Note: the PDK is modified. The flow below ran on IHP SG13G2 with a modified .lib file, in which the cells' delays, pin capacitances and power were randomly rescaled. The results are therefore not those of the original IHP SG13G2. The other PDK files (.lef, .gds, wire RC) are unchanged.

[src/rtl/pc_sequencer_if.sv]
// Fetch-stage next-PC control bundle between the pipeline control (master)
// and the PC sequencer (slave).
//   stall/sel/branch_taken/imm16/target26/reg_target/is_call/is_ret : control in
//   pc/pc_plus4                                                     : PC out
//   ras_empty/ras_full                                              : RAS level
//   ras_overflow/ras_underflow/ras_mismatch/addr_misalign           : event pulses
interface pc_sequencer_if #(
    parameter int unsigned WIDTH = 32
);
    logic             stall;
    logic [1:0]       sel;
    logic             branch_taken;
    logic [15:0]      imm16;
    logic [25:0]      target26;
    logic [WIDTH-1:0] reg_target;
    logic             is_call;
    logic             is_ret;
    logic [WIDTH-1:0] pc;
    logic [WIDTH-1:0] pc_plus4;
    logic             ras_empty;
    logic             ras_full;
    logic             ras_overflow;
    logic             ras_underflow;
    logic             ras_mismatch;
    logic             addr_misalign;

    modport master (
        output stall, sel, branch_taken, imm16, target26, reg_target, is_call, is_ret,
        input  pc, pc_plus4, ras_empty, ras_full,
               ras_overflow, ras_underflow, ras_mismatch, addr_misalign
    );

    modport slave (
        input  stall, sel, branch_taken, imm16, target26, reg_target, is_call, is_ret,
        output pc, pc_plus4, ras_empty, ras_full,
               ras_overflow, ras_underflow, ras_mismatch, addr_misalign
    );
endinterface

[src/rtl/pc_sequencer.sv]
// Program-counter sequencer for the fetch stage.
// Holds the architectural PC, selects the next PC (sequential, conditional
// branch, J-type region jump, register jump) and keeps a circular
// return-address stack that checks return targets against call history.
// Ports:
//   clk  : clock, all state on rising edge
//   rst  : synchronous active-high reset
//   bus  : pc_sequencer_if slave modport (controls in, PC and RAS status out)
module pc_sequencer #(
    parameter int unsigned       WIDTH     = 32,
    parameter logic [WIDTH-1:0]  RESET_PC  = '0,
    parameter int unsigned       RAS_DEPTH = 4
) (
    input  logic                 clk,
    input  logic                 rst,
    pc_sequencer_if.slave        bus
);
    localparam int unsigned PTR_W = (RAS_DEPTH > 1) ? $clog2(RAS_DEPTH) : 1;
    localparam int unsigned CNT_W = $clog2(RAS_DEPTH + 1);
    localparam logic [CNT_W-1:0] CNT_FULL = CNT_W'(RAS_DEPTH);

    localparam logic [1:0] SEL_SEQ    = 2'b00;
    localparam logic [1:0] SEL_BRANCH = 2'b01;
    localparam logic [1:0] SEL_JUMP   = 2'b10;
    localparam logic [1:0] SEL_JR     = 2'b11;

    // Architectural state
    logic [WIDTH-1:0] pc_q;
    logic [WIDTH-1:0] ras_mem [RAS_DEPTH];
    logic [PTR_W-1:0] top_q;
    logic [CNT_W-1:0] count_q;
    logic             overflow_q;
    logic             underflow_q;
    logic             mismatch_q;
    logic             misalign_q;

    // Combinational next-state
    logic [WIDTH-1:0] pc_plus4_c;
    logic [WIDTH-1:0] br_off_c;
    logic [WIDTH-1:0] jr_target_c;
    logic [WIDTH-1:0] next_pc_c;
    logic             do_push_c;
    logic             do_pop_c;
    logic [PTR_W-1:0] top_pop_c;
    logic [CNT_W-1:0] cnt_pop_c;
    logic [PTR_W-1:0] top_next_c;
    logic [CNT_W-1:0] cnt_next_c;
    logic             wr_en_c;
    logic [PTR_W-1:0] wr_addr_c;
    logic             overflow_c;
    logic             underflow_c;
    logic             mismatch_c;
    logic             misalign_c;

    // Next-PC source selection; all arithmetic wraps modulo 2^WIDTH
    always_comb begin
        pc_plus4_c  = pc_q + WIDTH'(4);
        br_off_c    = {{(WIDTH-18){bus.imm16[15]}}, bus.imm16, 2'b00};
        jr_target_c = {bus.reg_target[WIDTH-1:2], 2'b00};
        misalign_c  = 1'b0;
        next_pc_c   = pc_plus4_c;
        case (bus.sel)
            SEL_SEQ:    next_pc_c = pc_plus4_c;
            SEL_BRANCH: next_pc_c = bus.branch_taken ? (pc_plus4_c + br_off_c) : pc_plus4_c;
            // Region bits come from PC+4 so a jump in a region's last slot lands in the next region
            SEL_JUMP:   next_pc_c = {pc_plus4_c[WIDTH-1:28], bus.target26, 2'b00};
            SEL_JR: begin
                next_pc_c  = jr_target_c;
                misalign_c = (bus.reg_target[1:0] != 2'b00);
            end
            default:    next_pc_c = pc_plus4_c;
        endcase
    end

    // RAS update: pop-and-compare is resolved first, then any push lands on the popped state
    always_comb begin
        do_push_c   = bus.is_call && bus.sel[1];
        do_pop_c    = bus.is_ret && (bus.sel == SEL_JR);
        top_pop_c   = top_q;
        cnt_pop_c   = count_q;
        underflow_c = 1'b0;
        mismatch_c  = 1'b0;
        if (do_pop_c) begin
            if (count_q == CNT_W'(0)) begin
                underflow_c = 1'b1;
            end else begin
                mismatch_c = (ras_mem[top_q] != jr_target_c);
                top_pop_c  = top_q - PTR_W'(1);
                cnt_pop_c  = count_q - CNT_W'(1);
            end
        end

        top_next_c = top_pop_c;
        cnt_next_c = cnt_pop_c;
        wr_en_c    = 1'b0;
        wr_addr_c  = top_pop_c + PTR_W'(1);
        overflow_c = 1'b0;
        if (do_push_c) begin
            wr_en_c    = 1'b1;
            top_next_c = wr_addr_c;
            // When full, slot top+1 holds the oldest entry and is simply overwritten
            if (cnt_pop_c == CNT_FULL) begin
                overflow_c = 1'b1;
            end else begin
                cnt_next_c = cnt_pop_c + CNT_W'(1);
            end
        end
    end

    // PC, pointer, count and pulse registers; reset beats stall
    always_ff @(posedge clk) begin
        if (rst) begin
            pc_q        <= RESET_PC;
            top_q       <= '0;
            count_q     <= '0;
            overflow_q  <= 1'b0;
            underflow_q <= 1'b0;
            mismatch_q  <= 1'b0;
            misalign_q  <= 1'b0;
        end else if (bus.stall) begin
            overflow_q  <= 1'b0;
            underflow_q <= 1'b0;
            mismatch_q  <= 1'b0;
            misalign_q  <= 1'b0;
        end else begin
            pc_q        <= next_pc_c;
            top_q       <= top_next_c;
            count_q     <= cnt_next_c;
            overflow_q  <= overflow_c;
            underflow_q <= underflow_c;
            mismatch_q  <= mismatch_c;
            misalign_q  <= misalign_c;
        end
    end

    // RAS storage; contents are don't-care after reset so no reset term
    always_ff @(posedge clk) begin
        if (!rst && !bus.stall && wr_en_c) begin
            ras_mem[wr_addr_c] <= pc_plus4_c;
        end
    end

    assign bus.pc            = pc_q;
    assign bus.pc_plus4      = pc_plus4_c;
    assign bus.ras_empty     = (count_q == CNT_W'(0));
    assign bus.ras_full      = (count_q == CNT_FULL);
    assign bus.ras_overflow  = overflow_q;
    assign bus.ras_underflow = underflow_q;
    assign bus.ras_mismatch  = mismatch_q;
    assign bus.addr_misalign = misalign_q;
endmodule
[src/flat_wrapper.sv]
// flat-port wrapper written by rule: the top's interface ports become plain ports
module pc_sequencer_flat 
#(
    parameter int unsigned       WIDTH     = 32,
    parameter logic [WIDTH-1:0]  RESET_PC  = '0,
    parameter int unsigned       RAS_DEPTH = 4
)
  (clk, rst, bus_stall, bus_sel, bus_branch_taken, bus_imm16, bus_target26, bus_reg_target, bus_is_call, bus_is_ret, bus_pc, bus_pc_plus4, bus_ras_empty, bus_ras_full, bus_ras_overflow, bus_ras_underflow, bus_ras_mismatch, bus_addr_misalign);
  pc_sequencer_if #(.WIDTH(WIDTH)) bus_i ();
  input  logic clk;
  input  logic rst;
  input wire logic [$bits(bus_i.stall)-1:0] bus_stall;
  input wire logic [$bits(bus_i.sel)-1:0] bus_sel;
  input wire logic [$bits(bus_i.branch_taken)-1:0] bus_branch_taken;
  input wire logic [$bits(bus_i.imm16)-1:0] bus_imm16;
  input wire logic [$bits(bus_i.target26)-1:0] bus_target26;
  input wire logic [$bits(bus_i.reg_target)-1:0] bus_reg_target;
  input wire logic [$bits(bus_i.is_call)-1:0] bus_is_call;
  input wire logic [$bits(bus_i.is_ret)-1:0] bus_is_ret;
  output wire logic [$bits(bus_i.pc)-1:0] bus_pc;
  output wire logic [$bits(bus_i.pc_plus4)-1:0] bus_pc_plus4;
  output wire logic [$bits(bus_i.ras_empty)-1:0] bus_ras_empty;
  output wire logic [$bits(bus_i.ras_full)-1:0] bus_ras_full;
  output wire logic [$bits(bus_i.ras_overflow)-1:0] bus_ras_overflow;
  output wire logic [$bits(bus_i.ras_underflow)-1:0] bus_ras_underflow;
  output wire logic [$bits(bus_i.ras_mismatch)-1:0] bus_ras_mismatch;
  output wire logic [$bits(bus_i.addr_misalign)-1:0] bus_addr_misalign;
  assign bus_i.stall = bus_stall;
  assign bus_i.sel = bus_sel;
  assign bus_i.branch_taken = bus_branch_taken;
  assign bus_i.imm16 = bus_imm16;
  assign bus_i.target26 = bus_target26;
  assign bus_i.reg_target = bus_reg_target;
  assign bus_i.is_call = bus_is_call;
  assign bus_i.is_ret = bus_is_ret;
  assign bus_pc = bus_i.pc;
  assign bus_pc_plus4 = bus_i.pc_plus4;
  assign bus_ras_empty = bus_i.ras_empty;
  assign bus_ras_full = bus_i.ras_full;
  assign bus_ras_overflow = bus_i.ras_overflow;
  assign bus_ras_underflow = bus_i.ras_underflow;
  assign bus_ras_mismatch = bus_i.ras_mismatch;
  assign bus_addr_misalign = bus_i.addr_misalign;
  pc_sequencer #(.WIDTH(WIDTH), .RESET_PC(RESET_PC), .RAS_DEPTH(RAS_DEPTH)) u_core (.clk(clk), .rst(rst), .bus(bus_i));
endmodule
[config.mk]
export PLATFORM = ihp-sg13g2
export DESIGN_NAME = pc_sequencer_flat
export DESIGN_NICKNAME = d
export VERILOG_FILES = /design/src/rtl/pc_sequencer_if.sv /design/src/rtl/pc_sequencer.sv /design/src/flat_wrapper.sv
export SDC_FILE = /design/constraint.sdc
export NUM_CORES = 1
export LEC_CHECK = 0
export BUFFER_PORTS_ARGS = -buffer_cell sg13g2_buf_2
export CAP_MARGIN = 15
export CORE_AREA = 30 30 251 232
export DETAILED_ROUTE_END_ITERATION = 12
export DIE_AREA = 0 0 281 262
export LIB_FILES = /design/modified/sg13g2_stdcell_typ_1p20V_25C.lib
export PLACE_DENSITY = 0.78
export SKIP_CTS_REPAIR_TIMING = 1
export SLEW_MARGIN = 20
export SYNTH_ARGS = -nofsm -noshare
export SYNTH_HDL_FRONTEND = slang
export SYNTH_SLANG_ARGS = --single-unit
[constraint.sdc]
create_clock -name clk -period 3.7 [get_ports clk]
set_input_delay 0 -clock clk [delete_from_list [all_inputs] [get_ports clk]]
set_output_delay 0 -clock clk [all_outputs]
set_load 0.1 [all_outputs]
[ihp-sg13g2_excerpts/config.mk]
# Some lines of ihp-sg13g2/config.mk
# The design's config.mk overrides what is set with ?=.
export DONT_USE_CELLS += \
sg13g2_lgcp_1 \
sg13g2_sighold \
sg13g2_slgcp_1 \
sg13g2_dfrbp_2
export MIN_ROUTING_LAYER    ?= Metal2
export MAX_ROUTING_LAYER    ?= Metal5
[ihp-sg13g2_excerpts/tech.lef]
# Some lines of ihp-sg13g2/lef/sg13g2_tech.lef
LAYER Metal2
  TYPE ROUTING ;
  DIRECTION VERTICAL ;
  PITCH 0.48 ;
  WIDTH 0.20 ;
END Metal2
LAYER Metal3
  TYPE ROUTING ;
  DIRECTION HORIZONTAL ;
  PITCH 0.42 ;
  WIDTH 0.20 ;
END Metal3
LAYER Metal4
  TYPE ROUTING ;
  DIRECTION VERTICAL ;
  PITCH 0.48 ;
  WIDTH 0.20 ;
END Metal4
LAYER Metal5
  TYPE ROUTING ;
  DIRECTION HORIZONTAL ;
  PITCH 0.42 ;
  WIDTH 0.20 ;
END Metal5
# Some lines of ihp-sg13g2/lef/sg13g2_stdcell.lef
SITE CoreSite
  CLASS CORE ;
  SIZE 0.48 BY 3.78 ;
END CoreSite
[ihp-sg13g2_excerpts/setRC.tcl]
# Some lines of ihp-sg13g2/setRC.tcl
# kohm/um and pF/um, for estimates until the routed wires are extracted.
set_layer_rc -layer Metal2 -resistance 2.53519E-03 -capacitance 1.69121E-04
set_layer_rc -layer Metal3 -resistance 1.54329E-03 -capacitance 1.82832E-04
set_layer_rc -layer Metal4 -resistance 6.31424E-04 -capacitance 1.66454E-04
set_layer_rc -layer Metal5 -resistance 6.84051E-04 -capacitance 8.57431E-05
set_wire_rc -signal -resistance 2.07259E-03 -capacitance 1.73072E-04
set_wire_rc -clock -resistance 2.48603E-03 -capacitance 1.44812E-04
[ihp-sg13g2_excerpts/modified/cells.lib]
/* modified .lib (not the original values) */
/* Excerpt of the modified library that the flow read. Cells: for some kinds of gate, the type with
   the most total area after synthesis of the first run. It also covers part of the worst setup path
   after layout of the first run. Delay tables are given for some arcs of that path, cut to the rows
   and columns near its slews and loads. Of an arc's conditions, only those that set its delay on
   the path are kept. The other tables are samples, cut to their first index points. Other cells,
   attributes and tables are omitted. */
/* /design/modified/sg13g2_stdcell_typ_1p20V_25C.lib (modified) */
library (sg13g2_stdcell_typ_1p20V_25C) {
  delay_model : table_lookup;
  capacitive_load_unit (1,pf);
  leakage_power_unit : "1pW";
  time_unit : "1ns";
  voltage_unit : "1V";
  nom_voltage : 1.2;
  power_lut_template (POWER_7x7ds1) {
    variable_1 : input_transition_time;
    variable_2 : total_output_net_capacitance;
  }
  lu_table_template (TIMING_DELAY_7x7ds1) {
    variable_1 : input_net_transition;
    variable_2 : total_output_net_capacitance;
  }
  power_lut_template (passive_POWER_7x1ds1) {
    variable_1 : input_transition_time;
  }
  cell (sg13g2_a21oi_1) {
    area : 9.072;
    cell_leakage_power : 66.3967;
    pin (Y) {
      direction : "output";
      function : "!((A1*A2)+B1)";
      max_capacitance : 0.3;
      internal_power () {
        related_pin : "B1";
        rise_power (POWER_7x7ds1) {
          index_1 ("0.0186, 0.0966");
          index_2 ("0.001, 0.0234");
          values ( \
            "0.00313079, 0.00375545", \
            "0.0030478, 0.00340801" \
          );
        }
      }
    }
    pin (A1) {
      direction : "input";
      capacitance : 0.00340573;
      rise_capacitance : 0.00337409;
      fall_capacitance : 0.00343737;
    }
    pin (A2) {
      direction : "input";
      capacitance : 0.00344592;
      rise_capacitance : 0.00349828;
      fall_capacitance : 0.00339357;
    }
    pin (B1) {
      direction : "input";
      capacitance : 0.00325247;
      rise_capacitance : 0.00333214;
      fall_capacitance : 0.0031728;
    }
  }
  cell (sg13g2_a221oi_1) {
    area : 14.5152;
    pin (Y) {
      direction : "output";
      function : "!((A1*A2)+(B1*B2)+C1)";
      max_capacitance : 0.3;
      timing () {
        related_pin : "A1";
        timing_sense : negative_unate;
        timing_type : combinational;
        when : "(A2 * B1 * !B2 * !C1)";
        cell_rise (TIMING_DELAY_7x7ds1) {
          index_1 ("0.0186, 0.0966, 0.174");
          index_2 ("0.001, 0.0234");
          values ( \
            "0.129216, 0.371893", \
            "0.163516, 0.408738", \
            "0.187321, 0.436511" \
          );
        }
      }
    }
    pin (A1) {
      direction : "input";
      capacitance : 0.0033522;
      rise_capacitance : 0.00332361;
      fall_capacitance : 0.00338079;
    }
    pin (A2) {
      direction : "input";
      capacitance : 0.00339279;
      rise_capacitance : 0.00344736;
      fall_capacitance : 0.00333823;
    }
    pin (B1) {
      direction : "input";
      capacitance : 0.00330472;
      rise_capacitance : 0.00329532;
      fall_capacitance : 0.00331412;
    }
    pin (B2) {
      direction : "input";
      capacitance : 0.00341327;
      rise_capacitance : 0.00348633;
      fall_capacitance : 0.00334021;
    }
    pin (C1) {
      direction : "input";
      capacitance : 0.00322717;
      rise_capacitance : 0.00331471;
      fall_capacitance : 0.00313963;
    }
  }
  cell (sg13g2_and2_1) {
    area : 9.072;
    cell_leakage_power : 59.1723;
    pin (X) {
      direction : "output";
      function : "(A*B)";
      max_capacitance : 0.3;
    }
    pin (A) {
      direction : "input";
      capacitance : 0.00269511;
      rise_capacitance : 0.00269703;
      fall_capacitance : 0.00269318;
    }
    pin (B) {
      direction : "input";
      capacitance : 0.00268829;
      rise_capacitance : 0.00274487;
      fall_capacitance : 0.0026317;
    }
  }
  cell (sg13g2_and2_2) {
    area : 10.8864;
    pin (X) {
      direction : "output";
      function : "(A*B)";
      max_capacitance : 0.6;
      timing () {
        related_pin : "A";
        timing_sense : positive_unate;
        timing_type : combinational;
        cell_rise (TIMING_DELAY_7x7ds1) {
          index_1 ("0.0966, 0.174");
          index_2 ("0.001, 0.0468, 0.078");
          values ( \
            "0.223855, 0.372538, 0.455713", \
            "0.273043, 0.425324, 0.508707" \
          );
        }
      }
    }
    pin (A) {
      direction : "input";
      capacitance : 0.00269096;
      rise_capacitance : 0.0026952;
      fall_capacitance : 0.00268671;
    }
    pin (B) {
      direction : "input";
      capacitance : 0.00270641;
      rise_capacitance : 0.00276809;
      fall_capacitance : 0.00264473;
    }
  }
  cell (sg13g2_buf_1) {
    area : 7.2576;
    cell_leakage_power : 65.087;
    pin (X) {
      direction : "output";
      function : "A";
      max_capacitance : 0.3;
      timing () {
        related_pin : "A";
        timing_sense : positive_unate;
        timing_type : combinational;
        cell_fall (TIMING_DELAY_7x7ds1) {
          index_1 ("0.0966, 0.174");
          index_2 ("0.001, 0.0234, 0.039");
          values ( \
            "0.102578, 0.170563, 0.212502", \
            "0.126505, 0.196157, 0.238226" \
          );
        }
      }
    }
    pin (A) {
      direction : "input";
      capacitance : 0.00282924;
      rise_capacitance : 0.00286591;
      fall_capacitance : 0.00279256;
    }
  }
  cell (sg13g2_dfrbpq_1) {
    area : 48.9888;
    cell_leakage_power : 188.891;
    pin (Q) {
      direction : "output";
      function : "IQ";
      max_capacitance : 0.3;
    }
    pin (CLK) {
      direction : "input";
      capacitance : 0.00293586;
      rise_capacitance : 0.00314751;
      fall_capacitance : 0.00268893;
      internal_power () {
        rise_power (passive_POWER_7x1ds1) {
          index_1 ("0.0186, 0.0966");
          values ( \
            "0.0166807, 0.0160974" \
          );
        }
      }
    }
    pin (D) {
      direction : "input";
      capacitance : 0.0015048;
      rise_capacitance : 0.0014941;
      fall_capacitance : 0.0015155;
    }
    pin (RESET_B) {
      direction : "input";
      capacitance : 0.00539186;
      rise_capacitance : 0.00540239;
      fall_capacitance : 0.00538308;
    }
    ff (IQ,IQN) {
      clear : "RESET_B'";
      clocked_on : "CLK";
      next_state : "D";
    }
  }
  cell (sg13g2_dfrbpq_2) {
    area : 50.8032;
    pin (Q) {
      direction : "output";
      function : "IQ";
      max_capacitance : 0.6;
      timing () {
        related_pin : "CLK";
        timing_sense : non_unate;
        timing_type : rising_edge;
        cell_rise (TIMING_DELAY_7x7ds1) {
          index_1 ("0.0186, 0.0966, 0.174");
          index_2 ("0.001, 0.0468");
          values ( \
            "0.313186, 0.447388", \
            "0.383402, 0.517588", \
            "0.431437, 0.565593" \
          );
        }
      }
    }
    pin (CLK) {
      direction : "input";
      capacitance : 0.0029458;
      rise_capacitance : 0.00315781;
      fall_capacitance : 0.00269845;
    }
    pin (D) {
      direction : "input";
      capacitance : 0.00150868;
      rise_capacitance : 0.00149813;
      fall_capacitance : 0.00151923;
    }
    pin (RESET_B) {
      direction : "input";
      capacitance : 0.00543856;
      rise_capacitance : 0.00544954;
      fall_capacitance : 0.00542942;
    }
    ff (IQ,IQN) {
      clear : "RESET_B'";
      clocked_on : "CLK";
      next_state : "D";
    }
  }
  cell (sg13g2_inv_1) {
    area : 5.4432;
    cell_leakage_power : 23.3112;
    pin (Y) {
      direction : "output";
      function : "!(A)";
      max_capacitance : 0.3;
    }
    pin (A) {
      direction : "input";
      capacitance : 0.00329757;
      rise_capacitance : 0.00335708;
      fall_capacitance : 0.00323807;
    }
  }
  cell (sg13g2_inv_4) {
    area : 10.8864;
    pin (Y) {
      direction : "output";
      function : "!(A)";
      max_capacitance : 1.2;
      timing () {
        related_pin : "A";
        timing_sense : negative_unate;
        timing_type : combinational;
        cell_fall (TIMING_DELAY_7x7ds1) {
          index_1 ("0.0186, 0.0966, 0.174");
          index_2 ("0.001, 0.0936");
          values ( \
            "0.0222825, 0.0987966", \
            "0.043813, 0.161217", \
            "0.0547094, 0.207729" \
          );
        }
      }
    }
    pin (A) {
      direction : "input";
      capacitance : 0.0129043;
      rise_capacitance : 0.0131356;
      fall_capacitance : 0.0126728;
    }
  }
  cell (sg13g2_mux4_1) {
    area : 38.1024;
    cell_leakage_power : 218.538;
    pin (X) {
      direction : "output";
      function : "(A0*(!S0*!S1))+(A1*(S0*!S1))+(A2*(!S0*S1))+(A3*(S0*S1))";
      max_capacitance : 0.3;
      timing () {
        related_pin : "A0";
        timing_sense : positive_unate;
        timing_type : combinational;
        cell_rise (TIMING_DELAY_7x7ds1) {
          index_1 ("0.0186, 0.0966");
          index_2 ("0.001, 0.0234, 0.039");
          values ( \
            "0.182866, 0.288843, 0.348649", \
            "0.226693, 0.33285, 0.392679" \
          );
        }
      }
      internal_power () {
        related_pin : "S1";
        rise_power (POWER_7x7ds1) {
          index_1 ("0.0186, 0.0966, 0.174");
          index_2 ("0.001, 0.0234");
          values ( \
            "0.0102623, 0.0106752", \
            "0.0106672, 0.0111673", \
            "0.0110425, 0.0114208" \
          );
        }
      }
    }
    pin (A0) {
      direction : "input";
      capacitance : 0.00317194;
      rise_capacitance : 0.0032215;
      fall_capacitance : 0.00312237;
    }
    pin (A1) {
      direction : "input";
      capacitance : 0.0031461;
      rise_capacitance : 0.00319263;
      fall_capacitance : 0.00309959;
    }
    pin (A2) {
      direction : "input";
      capacitance : 0.0031704;
      rise_capacitance : 0.00321799;
      fall_capacitance : 0.0031228;
    }
    pin (A3) {
      direction : "input";
      capacitance : 0.0032408;
      rise_capacitance : 0.00328706;
      fall_capacitance : 0.00319453;
    }
    pin (S0) {
      direction : "input";
      capacitance : 0.00940361;
      rise_capacitance : 0.011207;
      fall_capacitance : 0.00760027;
    }
    pin (S1) {
      direction : "input";
      capacitance : 0.00572058;
      rise_capacitance : 0.00578356;
      fall_capacitance : 0.00565759;
    }
  }
  cell (sg13g2_nand2_1) {
    area : 7.2576;
    cell_leakage_power : 37.373;
    pin (Y) {
      direction : "output";
      function : "!(A*B)";
      max_capacitance : 0.3;
    }
    pin (A) {
      direction : "input";
      capacitance : 0.00320338;
      rise_capacitance : 0.00324968;
      fall_capacitance : 0.00315708;
    }
    pin (B) {
      direction : "input";
      capacitance : 0.00330571;
      rise_capacitance : 0.00343659;
      fall_capacitance : 0.00317482;
    }
  }
  cell (sg13g2_nand3_1) {
    area : 9.072;
    pin (Y) {
      direction : "output";
      function : "!(A*B*C)";
      max_capacitance : 0.3;
      timing () {
        related_pin : "B";
        timing_sense : negative_unate;
        timing_type : combinational;
        cell_rise (TIMING_DELAY_7x7ds1) {
          index_1 ("0.0186, 0.0966, 0.174");
          index_2 ("0.001, 0.0234");
          values ( \
            "0.0369215, 0.116369", \
            "0.0713088, 0.170529", \
            "0.0901629, 0.214256" \
          );
        }
      }
    }
    pin (A) {
      direction : "input";
      capacitance : 0.00319654;
      rise_capacitance : 0.00323647;
      fall_capacitance : 0.00315662;
    }
    pin (B) {
      direction : "input";
      capacitance : 0.00334053;
      rise_capacitance : 0.00345755;
      fall_capacitance : 0.00322352;
    }
    pin (C) {
      direction : "input";
      capacitance : 0.00330688;
      rise_capacitance : 0.00344128;
      fall_capacitance : 0.00317248;
    }
  }
  cell (sg13g2_nor2_1) {
    area : 7.2576;
    cell_leakage_power : 43.9495;
    pin (Y) {
      direction : "output";
      function : "!(A+B)";
      max_capacitance : 0.3;
    }
    pin (A) {
      direction : "input";
      capacitance : 0.00279743;
      rise_capacitance : 0.00277121;
      fall_capacitance : 0.00282365;
    }
    pin (B) {
      direction : "input";
      capacitance : 0.00268554;
      rise_capacitance : 0.00275335;
      fall_capacitance : 0.00261771;
    }
  }
  cell (sg13g2_nor4_1) {
    area : 10.8864;
    pin (Y) {
      direction : "output";
      function : "!(A+B+C+D)";
      max_capacitance : 0.3;
      timing () {
        related_pin : "D";
        timing_sense : negative_unate;
        timing_type : combinational;
        cell_fall (TIMING_DELAY_7x7ds1) {
          index_1 ("0.0186, 0.0966");
          index_2 ("0.001, 0.0234");
          values ( \
            "0.027744, 0.0836401", \
            "0.0557457, 0.134651" \
          );
        }
      }
    }
    pin (A) {
      direction : "input";
      capacitance : 0.00274781;
      rise_capacitance : 0.00271621;
      fall_capacitance : 0.0027794;
    }
    pin (B) {
      direction : "input";
      capacitance : 0.00276276;
      rise_capacitance : 0.00275436;
      fall_capacitance : 0.00277115;
    }
    pin (C) {
      direction : "input";
      capacitance : 0.00273454;
      rise_capacitance : 0.00274728;
      fall_capacitance : 0.0027218;
    }
    pin (D) {
      direction : "input";
      capacitance : 0.00260598;
      rise_capacitance : 0.0026905;
      fall_capacitance : 0.00252147;
    }
  }
  cell (sg13g2_o21ai_1) {
    area : 9.072;
    cell_leakage_power : 53.1888;
    pin (Y) {
      direction : "output";
      function : "!((A1+A2)*B1)";
      max_capacitance : 0.3;
      timing () {
        related_pin : "A1";
        timing_sense : negative_unate;
        timing_type : combinational;
        cell_rise (TIMING_DELAY_7x7ds1) {
          index_1 ("0.0966, 0.174");
          index_2 ("0.001, 0.0234");
          values ( \
            "0.104883, 0.281635", \
            "0.125272, 0.312142" \
          );
        }
      }
    }
    pin (A1) {
      direction : "input";
      capacitance : 0.00397843;
      rise_capacitance : 0.00408773;
      fall_capacitance : 0.00386913;
    }
    pin (A2) {
      direction : "input";
      capacitance : 0.00394191;
      rise_capacitance : 0.0041625;
      fall_capacitance : 0.00372132;
    }
    pin (B1) {
      direction : "input";
      capacitance : 0.00378736;
      rise_capacitance : 0.00389355;
      fall_capacitance : 0.00368118;
    }
  }
  cell (sg13g2_or3_1) {
    area : 12.7008;
    cell_leakage_power : 52.4269;
    pin (X) {
      direction : "output";
      function : "(A+B+C)";
      max_capacitance : 0.3;
      timing () {
        related_pin : "A";
        timing_sense : positive_unate;
        timing_type : combinational;
        cell_rise (TIMING_DELAY_7x7ds1) {
          index_1 ("0.0186, 0.0966");
          index_2 ("0.001, 0.0234, 0.039");
          values ( \
            "0.0716576, 0.146739, 0.195257", \
            "0.117041, 0.192559, 0.241033" \
          );
        }
      }
    }
    pin (A) {
      direction : "input";
      capacitance : 0.00295742;
      rise_capacitance : 0.00296948;
      fall_capacitance : 0.00294537;
    }
    pin (B) {
      direction : "input";
      capacitance : 0.0028815;
      rise_capacitance : 0.00292339;
      fall_capacitance : 0.0028396;
    }
    pin (C) {
      direction : "input";
      capacitance : 0.00273951;
      rise_capacitance : 0.0028493;
      fall_capacitance : 0.00262973;
    }
  }
  cell (sg13g2_tiehi) {
    area : 7.2576;
    cell_leakage_power : 27.2911;
    pin (L_HI) {
      direction : "output";
      function : "1";
    }
  }
  cell (sg13g2_xnor2_1) {
    area : 14.5152;
    cell_leakage_power : 140.232;
    pin (Y) {
      direction : "output";
      function : "!(A^B)";
      max_capacitance : 0.3;
      timing () {
        related_pin : "A";
        timing_sense : positive_unate;
        timing_type : combinational;
        when : "B";
        cell_rise (TIMING_DELAY_7x7ds1) {
          index_1 ("0.0966, 0.174");
          index_2 ("0.001, 0.0234, 0.039");
          values ( \
            "0.181843, 0.302528, 0.378604", \
            "0.218934, 0.341563, 0.417933" \
          );
        }
      }
    }
    pin (A) {
      direction : "input";
      capacitance : 0.00719589;
      rise_capacitance : 0.00723837;
      fall_capacitance : 0.00715341;
    }
    pin (B) {
      direction : "input";
      capacitance : 0.00651304;
      rise_capacitance : 0.0065403;
      fall_capacitance : 0.00648577;
    }
  }
}
# results with the modified .lib
# Word-level counts from Yosys, hierarchy flattened
# Memories as Yosys holds them, arrays and structs flattened. A register that Yosys moved wholly into a read port is not among the register bits.
# Cells that the tools add are included.
classes:
  add_sub_neg: 6
  mul: 0
  div: 0
  order_cmp: 0
  n_eq_ne: 6
  shift: 0
  muxes: 16
  n_bitwise: 3
  reduce_logical: 13
op_table:
  columns: ["cell", "count"]
  rows:
  - ["32-bit one-hot mux with 4 select lines", 1]
  - ["32-bit by 3-bit adder with 32-bit output (second input constant)", 1]
  - ["32-bit adder", 1]
  - ["32-bit 2-to-1 mux", 1]
  - ["32-bit inequality test", 1]
  - ["3-bit 2-to-1 mux", 4]
  - ["2-bit 2-to-1 mux", 5]
  - ["3-bit OR reduction", 3]
  - ["3-bit equality test (second input constant)", 2]
  - ["1-bit 2-to-1 mux", 5]
  - ["2-bit equality test (second input constant)", 2]
  - ["1-bit logical AND", 4]
  - ["4-bit OR reduction", 1]
  - ["3-bit by 1-bit adder with 3-bit output (second input constant)", 1]
  - ["3-bit zero test", 1]
  - ["1-bit NOT", 3]
  - ["3-bit by 1-bit subtractor with 3-bit output (second input constant)", 1]
  - ["2-bit by 1-bit adder with 2-bit output (second input constant)", 1]
  - ["2-bit by 1-bit equality test with 1-bit output (second input constant)", 1]
  - ["1-bit zero test", 2]
  - ["2-bit zero test", 1]
  - ["2-bit nonzero test", 1]
  - ["2-bit by 1-bit subtractor with 2-bit output (second input constant)", 1]
word_totals:
  reg_bits: 41
  latch_bits: 0
  ramBits: 128
  mem_bits_ro: 0
  in_bits: 82
  out_inout_bits: 70
  wordCells: 52
  mem_count: 1
memory_table:
  columns: ["name", "depth", "word_bits", "rd", "rd_clocked_by_memory_dff", "write_ports", "line_no", "text"]
  rows:
  - ["u_core.ras_mem", 4, 32, 1, 1, 1, "pc_sequencer.sv:29", "logic [WIDTH-1:0] ras_mem [RAS_DEPTH];"]

# Longest topological paths before layout
# Gate-level depths: netlist of the first run.
depth:
  depth_word: 7
  ltp_mapped: 16

# Worst setup path after synthesis of the first run
# No wires, ideal clock.
synth_timing:
  path_type: "reg-to-reg"
  from: "register u_core.pc_q[8], in the netlist u_core.bus.pc[8]"
  to: "register u_core.pc_q[31], in the netlist u_core.bus.pc[31]"
  setup_ps: 271
  arrival_ps: 4777
  t_required_ps: 3429
  setup_slack_ps: -1348
  stages_incl_launch_ff: 15
  n_path_buf: 4
  cell_sequence: "dfrbpq_1 -> buf_16 -> nand4_1 -> buf_4 -> nor4_2 -> buf_8 -> nand4_1 -> buf_2 -> or3_1 -> xnor2_1 -> nor3_1 -> and3_1 -> nand2_1 -> mux2_1 -> nor4_1"
synth_between:
  elab_chain_len: 4
synth_rtl:
  columns: ["element", "line_no", "text"]
  rows:
  - ["start: declaration", "pc_sequencer.sv:28", "logic [WIDTH-1:0] pc_q;"]
  - ["start signal: assignment", "pc_sequencer.sv:126", "pc_q <= next_pc_c;"]
  - ["32-bit by 3-bit adder with 32-bit output", "pc_sequencer.sv:57", "pc_plus4_c = pc_q + WIDTH'(4);"]
  - ["net bus_pc_plus4[28]", "flat_wrapper.sv:21", "output wire logic [$bits(bus_i.pc_plus4)-1:0] bus_pc_plus4;"]
  - ["32-bit adder", "pc_sequencer.sv:64", "SEL_BRANCH: next_pc_c = bus.branch_taken ? (pc_plus4_c + br_off_c) : pc_plus4_c;"]
  - ["32-bit 2-to-1 mux", "pc_sequencer.sv:64", null]
  - ["32-bit one-hot mux with 4 select lines", "pc_sequencer.sv:62", "case (bus.sel)"]
# The timed path passes the listed nets, and every way through them passes these cells.
# A chain may end at the register's enable or synchronous reset.

# Worst setup path in the final report of the first run
layout_timing:
  from: "register u_core.pc_q[7], in the netlist u_core.bus.pc[7]"
  to: "register u_core.pc_q[28], in the netlist u_core.bus.pc[28]"
layout_between:
  elab_chain_len: 4
layout_rtl:
  columns: ["element", "line_no"]
  rows:
  - ["32-bit by 3-bit adder with 32-bit output (*)", "pc_sequencer.sv:57"]
  - ["32-bit adder", "pc_sequencer.sv:64"]
  - ["32-bit 2-to-1 mux", "pc_sequencer.sv:64"]
  - ["32-bit one-hot mux with 4 select lines (*)", "pc_sequencer.sv:62"]
# Mark *: on every way between the ends. The rest lies on a longest branch, timed or not.

# The excerpt's cells in the synthesized netlist of the first run
synth_cell_usage:
  columns: ["lib_cell", "count", "total_area_um2"]
  rows:
  - ["dfrbpq_1", 161, 7887.2]
  - ["a21oi_1", 132, 1197.5]
  - ["mux4_1", 30, 1143.1]
  - ["nor2_1", 146, 1059.6]
  - ["o21ai_1", 101, 916.3]
  - ["nand2_1", 117, 849.1]
  - ["xnor2_1", 55, 798.3]
  - ["buf_1", 99, 718.5]
  - ["a221oi_1", 44, 638.7]
  - ["nand3_1", 52, 471.7]
  - ["inv_1", 67, 364.7]
  - ["nor4_1", 24, 261.3]
  - ["and2_1", 27, 244.9]
  - ["or3_1", 6, 76.2]
  - ["inv_4", 1, 10.9]
  - ["tiehi", 1, 7.3]
  - ["other types (23)", 219, 2828.3]
  - ["all cells", 1282, 19473.6]

# Slew, load and delay along the final worst setup path of the first run
# With extracted wires. A load is pins plus wire; the timer also models wire resistance, so a delay can differ from the table's value at that load.
layout_launch:
  path_type: "reg-to-reg"
  launch_clk_at_ns: 0.5025
layout_arcs:
  columns: ["lib_cell", "pins", "edges", "wire_delay_in_ns", "in_slew_ns", "fanout", "load_pF", "cell_delay_ns"]
  rows:
  - ["dfrbpq_2", "CLK->Q", "rise->rise", 0.0000, 0.0314, 7, 0.0326, 0.4171]
  - ["and4_1", "C->X", "rise->rise", 0.0004, 0.1436, 3, 0.0155, 0.4376]
  - ["and4_1", "B->X", "rise->rise", 0.0002, 0.1638, 1, 0.0084, 0.3880]
  - ["xnor2_1", "A->Y", "rise->rise", 0.0001, 0.1114, 1, 0.0051, 0.2110]
  - ["buf_2", "A->X", "rise->rise", 0.0000, 0.1587, 2, 0.0205, 0.1723]
  - ["inv_4", "A->Y", "rise->fall", 0.0003, 0.0667, 6, 0.0332, 0.0706]
  - ["a221oi_1", "A1->Y", "fall->rise", 0.0006, 0.0533, 2, 0.0085, 0.2261]
  - ["nand4_1", "B->Y", "rise->fall", 0.0000, 0.2176, 1, 0.0040, 0.1878]
  - ["buf_1", "A->X", "fall->fall", 0.0000, 0.1431, 3, 0.0161, 0.1633]
  - ["nand3_1", "B->Y", "fall->rise", 0.0003, 0.0726, 2, 0.0147, 0.1174]
  - ["and2_2", "A->X", "rise->rise", 0.0003, 0.1107, 4, 0.0228, 0.3038]
  - ["buf_4", "A->X", "rise->rise", 0.0002, 0.1208, 6, 0.0371, 0.1822]
  - ["and4_1", "C->X", "rise->rise", 0.0005, 0.0659, 1, 0.0054, 0.3199]
  - ["nor4_1", "D->Y", "rise->fall", 0.0001, 0.0916, 1, 0.0094, 0.0827]
  - ["o21ai_1", "A1->Y", "fall->rise", 0.0002, 0.1034, 1, 0.0020, 0.1143]
layout_capture:
  arrival_ns: 3.8998
  t_required_ns: 3.9622
  setup_slack_ns: 0.0624

# results with the modified .lib
==> flow_summary.ini, run 1 <==
[synth]
avgSynthCellArea_sq_um = 15.2
ys_seq_area_share_pct = 40.5
syn_inst = 1282
syn-cell-area_sq_um = 19500
yosys_warnings = 1
synthDistinctLibCells = 39
ys_ff_latch = 161

[floorplanning]
io_pins = 152
initial_core_util_pct = 44.1
die_x_um = 281
num_rows = 53
coreArea_sq_um = 44100
die_area_sq_um = 73600
nWellTaps = 0
die_y_um = 262

[power_and_ir_drop]
peakVddDrop_v = 0.00626
power.total_uw = 7560
powerDensity_nw_per_um2 = 309
p_leak_uw = 0.660

[global_route]
overflow = 0
grt_max_degree = 17
antenna_found_initial = 0
first_global_vias = 10575
gr-usage-all-layers_pct = 9.06
grt_pass1_wl_mm = 77.3

[job]
cap_violations = 0

[clock_network]
clk_latency_ps = 510
cts_tree = done
cts.sinks = 161
cts_buffers = 49
clk_pin_slew_worst_paths_ps = 40
cts_buffer_depth = 3
cts-root-buf = buf_8
h-tree-depth = 5

[timing]
setup-tns-final_ps = 0
period_needed_ps = 3640
setup_viol_count_final = 0
drv_fanout = 1
hold_viol_final = 1
worst_pin_slew_ps = 746
finClkSkew_ps = 12.0
relSlewSlack_pct = 70.3
fin_crit_sh_pct = 98.3
hold_ws_ps = -4.92
drv_slew = 0
max_freq_mhz = 275

[placement]
dp_hpwl_mm = 42.1
gp_congestion = 0.554
dp_cells = 1628
port_buffers = 147

[final_layout]
final_cell_mix = 165 x buf_1, 161 x tiehi, 160 x buf_2
nNetsFinal = 1818
drive_gt1_share_pct = 14.8
synthToLayoutAreaGrowth_pct = 25.5
final_common_cell = buf_1
antennaDiodeCount = 0
fill_cells = 2400
fin_cells = 1738
post-route-util_pct = 55.4

[route]
post_drt_wl_per_cell_um = 30.5
drt_iter0_drc = 985
via_per_inst = 6.38
wl_metal2_mm = 25.8
drc = 0
metal3_length_mm = 23.6
antenna_left = 0
dr.pass1.iters = 5
wl_metal4_mm = 3.64
num_vias = 11090
routed_wl_mm = 53.1

[worst_setup_path]
slowest_stage = and4_1
cp_data_arrival_time_ps = 3900
cp_max_fo = 7
required_ps = 3960
endpoint_kind = flop
critPathMaxStageDelay_ps = 440
crit_top_cell = and4_1
crit_chain = and4_1 -> and4_1 -> xnor2_1 -> buf_2 -> inv_4 -> a221oi_1 -> nand4_1 -> buf_1 -> nand3_1 -> and2_2 -> buf_4 -> and4_1 -> nor4_1 -> o21ai_1
cp-start-kind = flop
r2r_slack_ps = 60
crit_type = flop to flop

[hold_path]
worst_hold_path_type = input port to flop

[run_status]
violations = hold timing, fanout limit
outcome = finished, violations left
-- cell type report --
| class | instances | area [sq um] | share of cell area (%) |
|---|---|---|---|
| Sequential cell | 161 | 7920 | 32.4 |
| Multi-Input combinational cell | 938 | 10300 | 42.0 |
| Inverter | 71 | 421 | 1.72 |
| Tie cell | 165 | 1200 | 4.90 |
| Timing Repair Buffer | 350 | 3100 | 12.7 |
| Clock buffer | 53 | 1530 | 6.28 |
-- power breakdown --
| part | total, uW | switching [uW] | internal, uW |
|---|---|---|---|
| registers | 4060 | 91.5 | 3970 |
| logic | 1060 | 629 | 430 |
| clock network | 2440 | 678 | 1760 |
| total | 7560 | 1400 | 6160 |
-- cells by family (layout without fill, tap and decap cells) --
| kind of cell | after synthesis | in the layout | share of synthesized area [%] |
|---|---|---|---|
| and+or+nand+nor | 485 | 485 | 21.4 |
| AOI/OAI and AO/OA | 303 | 303 | 15.7 |
| buffers and inverters | 181 | 474 | 6.83 |
| DFF | 161 | 161 | 40.5 |
| xor gates and xnor gates | 87 | 87 | 6.48 |
| muxes | 63 | 63 | 8.94 |
| other | 2 | 165 | 0.0745 |
-- stage by stage --
step,hold WS [ps],setup WS (ps),instance area (sq um)
global route,6.23,-91.1,24400
finish,-4.92,62.4,24400
detailed placement,284,-63.1,22200
CTS,-262,-129,23800
global placement,286,13.0,22200
floorplan,182,-768,20700
-- sequential cells by signal (all words and copies together), names as in the netlist, named ones only --
signal	cells
u_core.bus.pc	30
u_core.top_q	2
u_core.bus.addr_misalign	1
u_core.bus.ras_underflow	1
u_core.bus.ras_overflow	1
u_core.ras_mem	120
u_core.bus.ras_mismatch	1
u_core.count_q	3
-- critical path, delay by kind of cell (launching register included) --
| kind | cells | cell delay [ps] |
|---|---|---|
| AOI/OAI and AO/OA | 2 | 340 |
| xor gates and xnor gates | 1 | 210 |
| DFF | 1 | 420 |
| buffers and inverters | 4 | 580 |
| and+or+nand+nor | 7 | 1840 |
-- Yosys cell counts, drive strengths merged --
| library cell | number | area [sq um] |
|---|---|---|
| buf | 110 | 933 |
| nor3 | 32 | 298 |
| a22oi | 10 | 108 |
| nor4 | 26 | 305 |
| xor2 | 32 | 464 |
| tiehi | 1 | 7.26 |
| and2 | 27 | 245 |
| or2 | 8 | 72.6 |
| nand4 | 24 | 261 |
| nor2 | 148 | 1080 |
| nand2 | 118 | 860 |
| xnor2 | 55 | 798 |
| o21ai | 101 | 916 |
| tielo | 1 | 7.26 |
| nand3 | 52 | 472 |
| inv | 71 | 397 |
| dfrbpq | 161 | 7890 |
| or4 | 3 | 43.5 |
| and3 | 11 | 140 |
| nor2b | 7 | 63.5 |
| mux4 | 30 | 1140 |
| nand3b | 4 | 50.8 |
| mux2 | 33 | 599 |
| nand2b | 13 | 118 |
| and4 | 6 | 87.1 |
| a21o | 16 | 203 |
| a21oi | 132 | 1200 |
| a221oi | 44 | 639 |
| or3 | 6 | 76.2 |
-- path summary, 6_finish.rpt --
kind / from / endpoint / depth (start not counted)
min reg2reg: u_core.ras_mem[3][6] / u_core.ras_mem[3][6] / 2
max: u_core.bus.pc[7] / u_core.bus.pc[28] / 14
min: bus_target26[4] / u_core.bus.pc[6] / 5
max reg2reg: u_core.bus.pc[7] / u_core.bus.pc[28] / 14
-- per-layer routing --
metal	track usage [%]	part of all wire, %
Metal5	0	0.043
Metal3	14.5	44
Metal4	0.825	6.9
Metal2	21.8	49
No activity file was read; power rests on OpenSTA's default activity.
==> inputs of run 2 (changes only) <==
--- a/config.mk
+++ b/config.mk
@@ -7,11 +7,11 @@
 export LEC_CHECK = 0
 export BUFFER_PORTS_ARGS = -buffer_cell sg13g2_buf_2
 export CAP_MARGIN = 15
-export CORE_AREA = 30 30 251 232
+export CORE_AREA = 30 30 232 215
 export DETAILED_ROUTE_END_ITERATION = 12
-export DIE_AREA = 0 0 281 262
+export DIE_AREA = 0 0 262 245
 export LIB_FILES = /design/modified/sg13g2_stdcell_typ_1p20V_25C.lib
-export PLACE_DENSITY = 0.78
+export PLACE_DENSITY = 0.89
 export SKIP_CTS_REPAIR_TIMING = 1
 export SLEW_MARGIN = 20
 export SYNTH_ARGS = -nofsm -noshare
# results with the modified .lib
==> flow_summary.ini, run 2 (same netlist as run 1, synthesis figures left out) <==
[run_status]
outcome = finished, violations left
violations = hold timing, fanout limit

[final_layout]
final_cell_mix = 163 x buf_2, 161 x tiehi, 161 x buf_1
post-route-util_pct = 66.7
drive_gt1_share_pct = 15.1
synthToLayoutAreaGrowth_pct = 25.3
fin_cells = 1732
largest_register_ffs = 120
final_common_cell = buf_2
nNetsFinal = 1812
regMostFlops = u_core.ras_mem
antennaDiodeCount = 0

[worst_setup_path]
cp-start-kind = flop
slowest_stage = xnor2_1
worst-path-buf-inv = 4
r2r.worst_path.cells = 14
critPathMaxStageDelay_ps = 410
required_ps = 3970
crit_type = flop to flop
endpoint_kind = flop
r2r-start = u_core.bus.pc[5]
cp_data_arrival_time_ps = 3930
r2r_slack_ps = 40
crit_chain = nand4_1 -> buf_2 -> nor4_2 -> buf_2 -> nand4_1 -> buf_2 -> nor4_2 -> xnor2_1 -> inv_2 -> nor3_2 -> and3_1 -> a22oi_1 -> mux2_1 -> nor2b_1
cp_max_fo = 6
critPathTopFamily = simple AND/OR/NAND/NOR gates
crit_top_cell = buf_2
r2r_end = u_core.bus.pc[30]

[global_route]
antenna_found_initial = 0
gr-usage-all-layers_pct = 10.8
overflow = 0
grt.busiest_layer = Metal2
grt_util_metal3_pct = 16.6
metal2_usage_pct = 26.6
metal4_usage_pct = 1.07
first_global_vias = 10991
grt_max_degree = 17
grt_pass1_wl_mm = 80.9

[route]
routed_wl_mm = 55.4
antenna_left = 0
via_per_inst = 6.80
drt_iter0_drc = 1136
post_drt_wl_per_cell_um = 32.0
drc = 0
dr.pass1.iters = 5
num_vias = 11776

[placement]
dp_hpwl_mm = 41.8
dp_cells = 1625
gp_congestion = 0.567
port_buffers = 147

[clock_network]
cts_buffers = 49
cts_buffer_depth = 3
cts_tree = done
clk_pin_slew_worst_paths_ps = 30
cts-root-buf = buf_8
clk_latency_ps = 520
h-tree-depth = 5
cts.sinks = 161

[power_and_ir_drop]
p_int_uw = 6160
p_leak_uw = 0.454
p_sw_uw = 1440
powerDensity_nw_per_um2 = 311
seqPwrFrac_pct = 53.5
switching_share_pct = 18.9
peakVddDrop_v = 0.00581
pwr-share-clk_pct = 32.4
power_frac_comb_pct = 14.1

[hold_path]
hold_depth = 4
worst_hold_path_type = input port to flop
hold_path_startpoint = bus_target26[13]
hold_end = u_core.bus.pc[15]

[timing]
max_freq_mhz = 273
finClkSkew_ps = 19.7
hold_ws_ps = -21.0
worst_pin_slew_ps = 790
period_needed_ps = 3660
drv_fanout = 1
hold_viol_final = 2
drv_slew = 0
setup_viol_count_final = 0
rsz0062_at_grt = yes
fin_crit_sh_pct = 98.9
relSlewSlack_pct = 68.5

[floorplanning]
coreArea_sq_um = 36600
num_rows = 48
initial_core_util_pct = 53.2
die_x_um = 262
io_pins = 152
die_area_sq_um = 64200
nWellTaps = 0
die_y_um = 245

[job]
cap_violations = 0
## run 2: cell count changes in the layout (fill, tap and decap cells not counted), sizes merged
cell and delta:
buf -4, dlygate4sd3 -2
## run 2: area by class of cell
type / count / area (sq um)
multi-input cells: 938 / 10300
fillers: 1653 / 12200
tie cells: 165 / 1200
inverters: 71 / 421
repair buffers: 344 / 3010
clock buffers: 53 / 1530
flip-flops and latches: 161 / 7920
## run 2: power groups by stage
stage          clock network [uW]  logic, uW  registers, uW
4_1_cts                      2450       1010           4060
3_3_place_gp                    0        966           4080
2_1_floorplan                   0        673           4150
6_report                     2460       1070           4070
5_1_grt                      2540       1130           4080
3_5_place_dp                    0        995           4090
## run 2: worst max-delay path by stage
stage | from | to | slack, ps | cells after the start
after floorplan | u_core.bus.pc[5] | u_core.bus.pc[30] | -770 | 14
after global placement | u_core.bus.pc[7] | u_core.bus.pc[30] | 160 | 13
after detailed placement | u_core.bus.pc[7] | u_core.bus.pc[28] | 8 | 12
after CTS | u_core.bus.pc[7] | bus_pc_plus4[31] | -190 | 11
after global routing | u_core.bus.pc[5] | u_core.bus.pc[30] | -200 | 14
final | u_core.bus.pc[5] | u_core.bus.pc[30] | 40 | 14
## run 2: layer usage
layer   wire length (um)  vias to the layer above
Metal1                 -                     5382
Metal2             26600                     5579
Metal3             23500                      792
Metal4              5150                       23
Metal5               130                        -
## run 2: worst reg2reg max path, stage by stage, from the launching register on
cell      delay (ps)
dfrbpq_2         390
nand4_1          180
buf_2            160
nor4_2           240
buf_2            200
nand4_1          280
buf_2            220
nor4_2           280
xnor2_1          410
inv_2            160
nor3_2           120
and3_1           320
a22oi_1          140
mux2_1           220
nor2b_1          100
## run 2: through the flow
| stage | setup WS, ps | power (uW) | area [sq um] | setup TNS [ps] |
|---|---|---|---|---|
| 3_5_place_dp | 7.68 | 5090 | 22200 | 0 |
| 4_1_cts | -194 | 7520 | 23700 | -331 |
| 6_report | 40.1 | 7600 | 24400 | 0 |
| 2_1_floorplan | -768 | 4820 | 20700 | -8850 |
| 3_3_place_gp | 164 | 5050 | 22200 | 0 |
| 5_1_grt | -202 | 7740 | 24400 | -979 |
==> inputs of run 3 (changes only) <==
--- a/config.mk
+++ b/config.mk
@@ -12,6 +12,7 @@
 export DIE_AREA = 0 0 262 245
 export LIB_FILES = /design/modified/sg13g2_stdcell_typ_1p20V_25C.lib
 export PLACE_DENSITY = 0.89
+export REMOVE_ABC_BUFFERS = 1
 export SKIP_CTS_REPAIR_TIMING = 1
 export SLEW_MARGIN = 20
 export SYNTH_ARGS = -nofsm -noshare
# results with the modified .lib
==> flow_summary.ini, run 3 (same netlist as run 1, synthesis figures left out) <==
[timing]
finClkSkew_ps = 16.7
worst_slack_ps = 14.7
worst_pin_slew_ps = 1090
period_needed_ps = 3690
max_freq_mhz = 271
fin_crit_sh_pct = 99.6
drv_fanout = 1
hold_viol_final = 0
rsz0062_at_grt = yes
relSlewSlack_pct = 56.6
setup_viol_count_final = 0
drv_slew = 0

[final_layout]
antennaDiodeCount = 0
final_cell_mix = 177 x buf_1, 161 x tiehi, 159 x buf_2
synthToLayoutAreaGrowth_pct = 26.5
post-route-util_pct = 67.4
nNetsFinal = 1841
regMostFlops = u_core.ras_mem
drive_gt1_share_pct = 13.4
final_common_cell = buf_1
fin_cells = 1758
largest_register_ffs = 120

[worst_setup_path]
required_ps = 3970
cp-start-kind = flop
cp_max_fo = 5
r2r-start = u_core.bus.pc[7]
endpoint_kind = flop
crit_path_start = u_core.bus.pc[7]
crit_type = flop to flop
cp_data_arrival_time_ps = 3950

[placement]
dp_cells = 1631
pre_cts_ws_ps = -115
port_buffers = 147
gp_congestion = 0.555
dp_hpwl_mm = 43.2

[power_and_ir_drop]
p_leak_uw = 0.448
switching_share_pct = 18.6
power_frac_comb_pct = 14.4
p_sw_uw = 1410
p_int_uw = 6160
power.total_uw = 7570
pwr-share-clk_pct = 32.0
peakVddDrop_v = 0.0142
seqPwrFrac_pct = 53.6
powerDensity_nw_per_um2 = 307

[route]
dr.pass1.iters = 5
drt_iter0_drc = 1182
antenna_left = 0
drc = 0
post_drt_wl_per_cell_um = 31.7
num_vias = 11678
routed_wl_mm = 55.8
via_per_inst = 6.64

[floorplanning]
nWellTaps = 0
initial_core_util_pct = 53.2
die_x_um = 262
io_pins = 152
die_area_sq_um = 64200
coreArea_sq_um = 36600
num_rows = 48
die_y_um = 245

[global_route]
antenna_found_initial = 0
overflow = 0
grt_max_degree = 17
first_global_vias = 10701
grt_pass1_wl_mm = 80.9
gr-usage-all-layers_pct = 10.9

[clock_network]
cts.sinks = 161
h-tree-depth = 5
clk_latency_ps = 520
cts_tree = done
cts_buffer_depth = 3
cts-root-buf = buf_8
cts_buffers = 49
clk_pin_slew_worst_paths_ps = 30

[run_status]
outcome = finished, violations left
violations = fanout limit

[job]
cap_violations = 0

[hold_path]
hold_path_startpoint = bus_target26[10]
worst_hold_path_type = input port to flop
-- run 3: cell count changes in the layout (fill, tap and decap cells not counted), moves of 3 or more --
cell           delta
buf_1            +16
dlygate4sd3_1    +12
inv_4             -3
inv_1             +4
buf_2             -4
dfrbpq_1         +12
dfrbpq_2         -12
-- run 3: power by group through the flow --
stage | registers (uW) | logic, uW | clock network [uW]
after floorplan | 4160 | 624 | 0
after global placement | 4070 | 977 | 0
after detailed placement | 4080 | 1000 | 0
after CTS | 4050 | 1020 | 2420
after global routing | 4070 | 1150 | 2500
final | 4060 | 1090 | 2420
-- run 3: metrics by stage --
step | hold WS [ps] | area [sq um] | setup TNS (ps)
3_3_place_gp | 288 | 22200 | 0
4_1_cts | -243 | 23700 | -1030
2_1_floorplan | 90.0 | 19700 | -127120
5_1_grt | 0.0127 | 24600 | -873
3_5_place_dp | 303 | 22200 | -646
6_report | 2.95 | 24600 | 0
-- run 3: critical path, cell delays in order, from the launching register on --
cell and delay (ps):
dfrbpq_1 370, buf_1 190, and3_1 420, nand2_1 200, a221oi_1 240, nand3b_1 190, a221oi_1 210, buf_2 180
nand4_1 180, buf_1 180, nand3_1 110, and2_1 220, buf_1 200, and4_1 370, nor4_1 80, o21ai_1 110
-- run 3: worst paths after layout --
path                          endpoint  slack (ps)  cells after the start
setup / recovery     u_core.bus.pc[28]          10                     15
setup reg to reg     u_core.bus.pc[28]          10                     15
hold / removal       u_core.bus.pc[12]           3                      5
hold reg to reg   u_core.ras_mem[3][8]         520                      2
-- run 3: final cells by class --
class	instances	area [sq um]
Inverter	71	403
Timing Repair Buffer	373	3370
Clock buffer	50	1510
Fill cell	1646	11900
Tie cell	165	1200
Sequential cell	161	7900
Multi-Input combinational cell	938	10300
-- run 3: routing by layer --
layer	vias to the layer above	wire length, um	share of wire [%]	track usage (%)
Metal1	5440	-	-	-
Metal2	5399	26500	47	27.3
Metal3	813	23900	43	16.9
Metal4	26	5220	9.4	0.641
Metal5	-	157	0.28	0
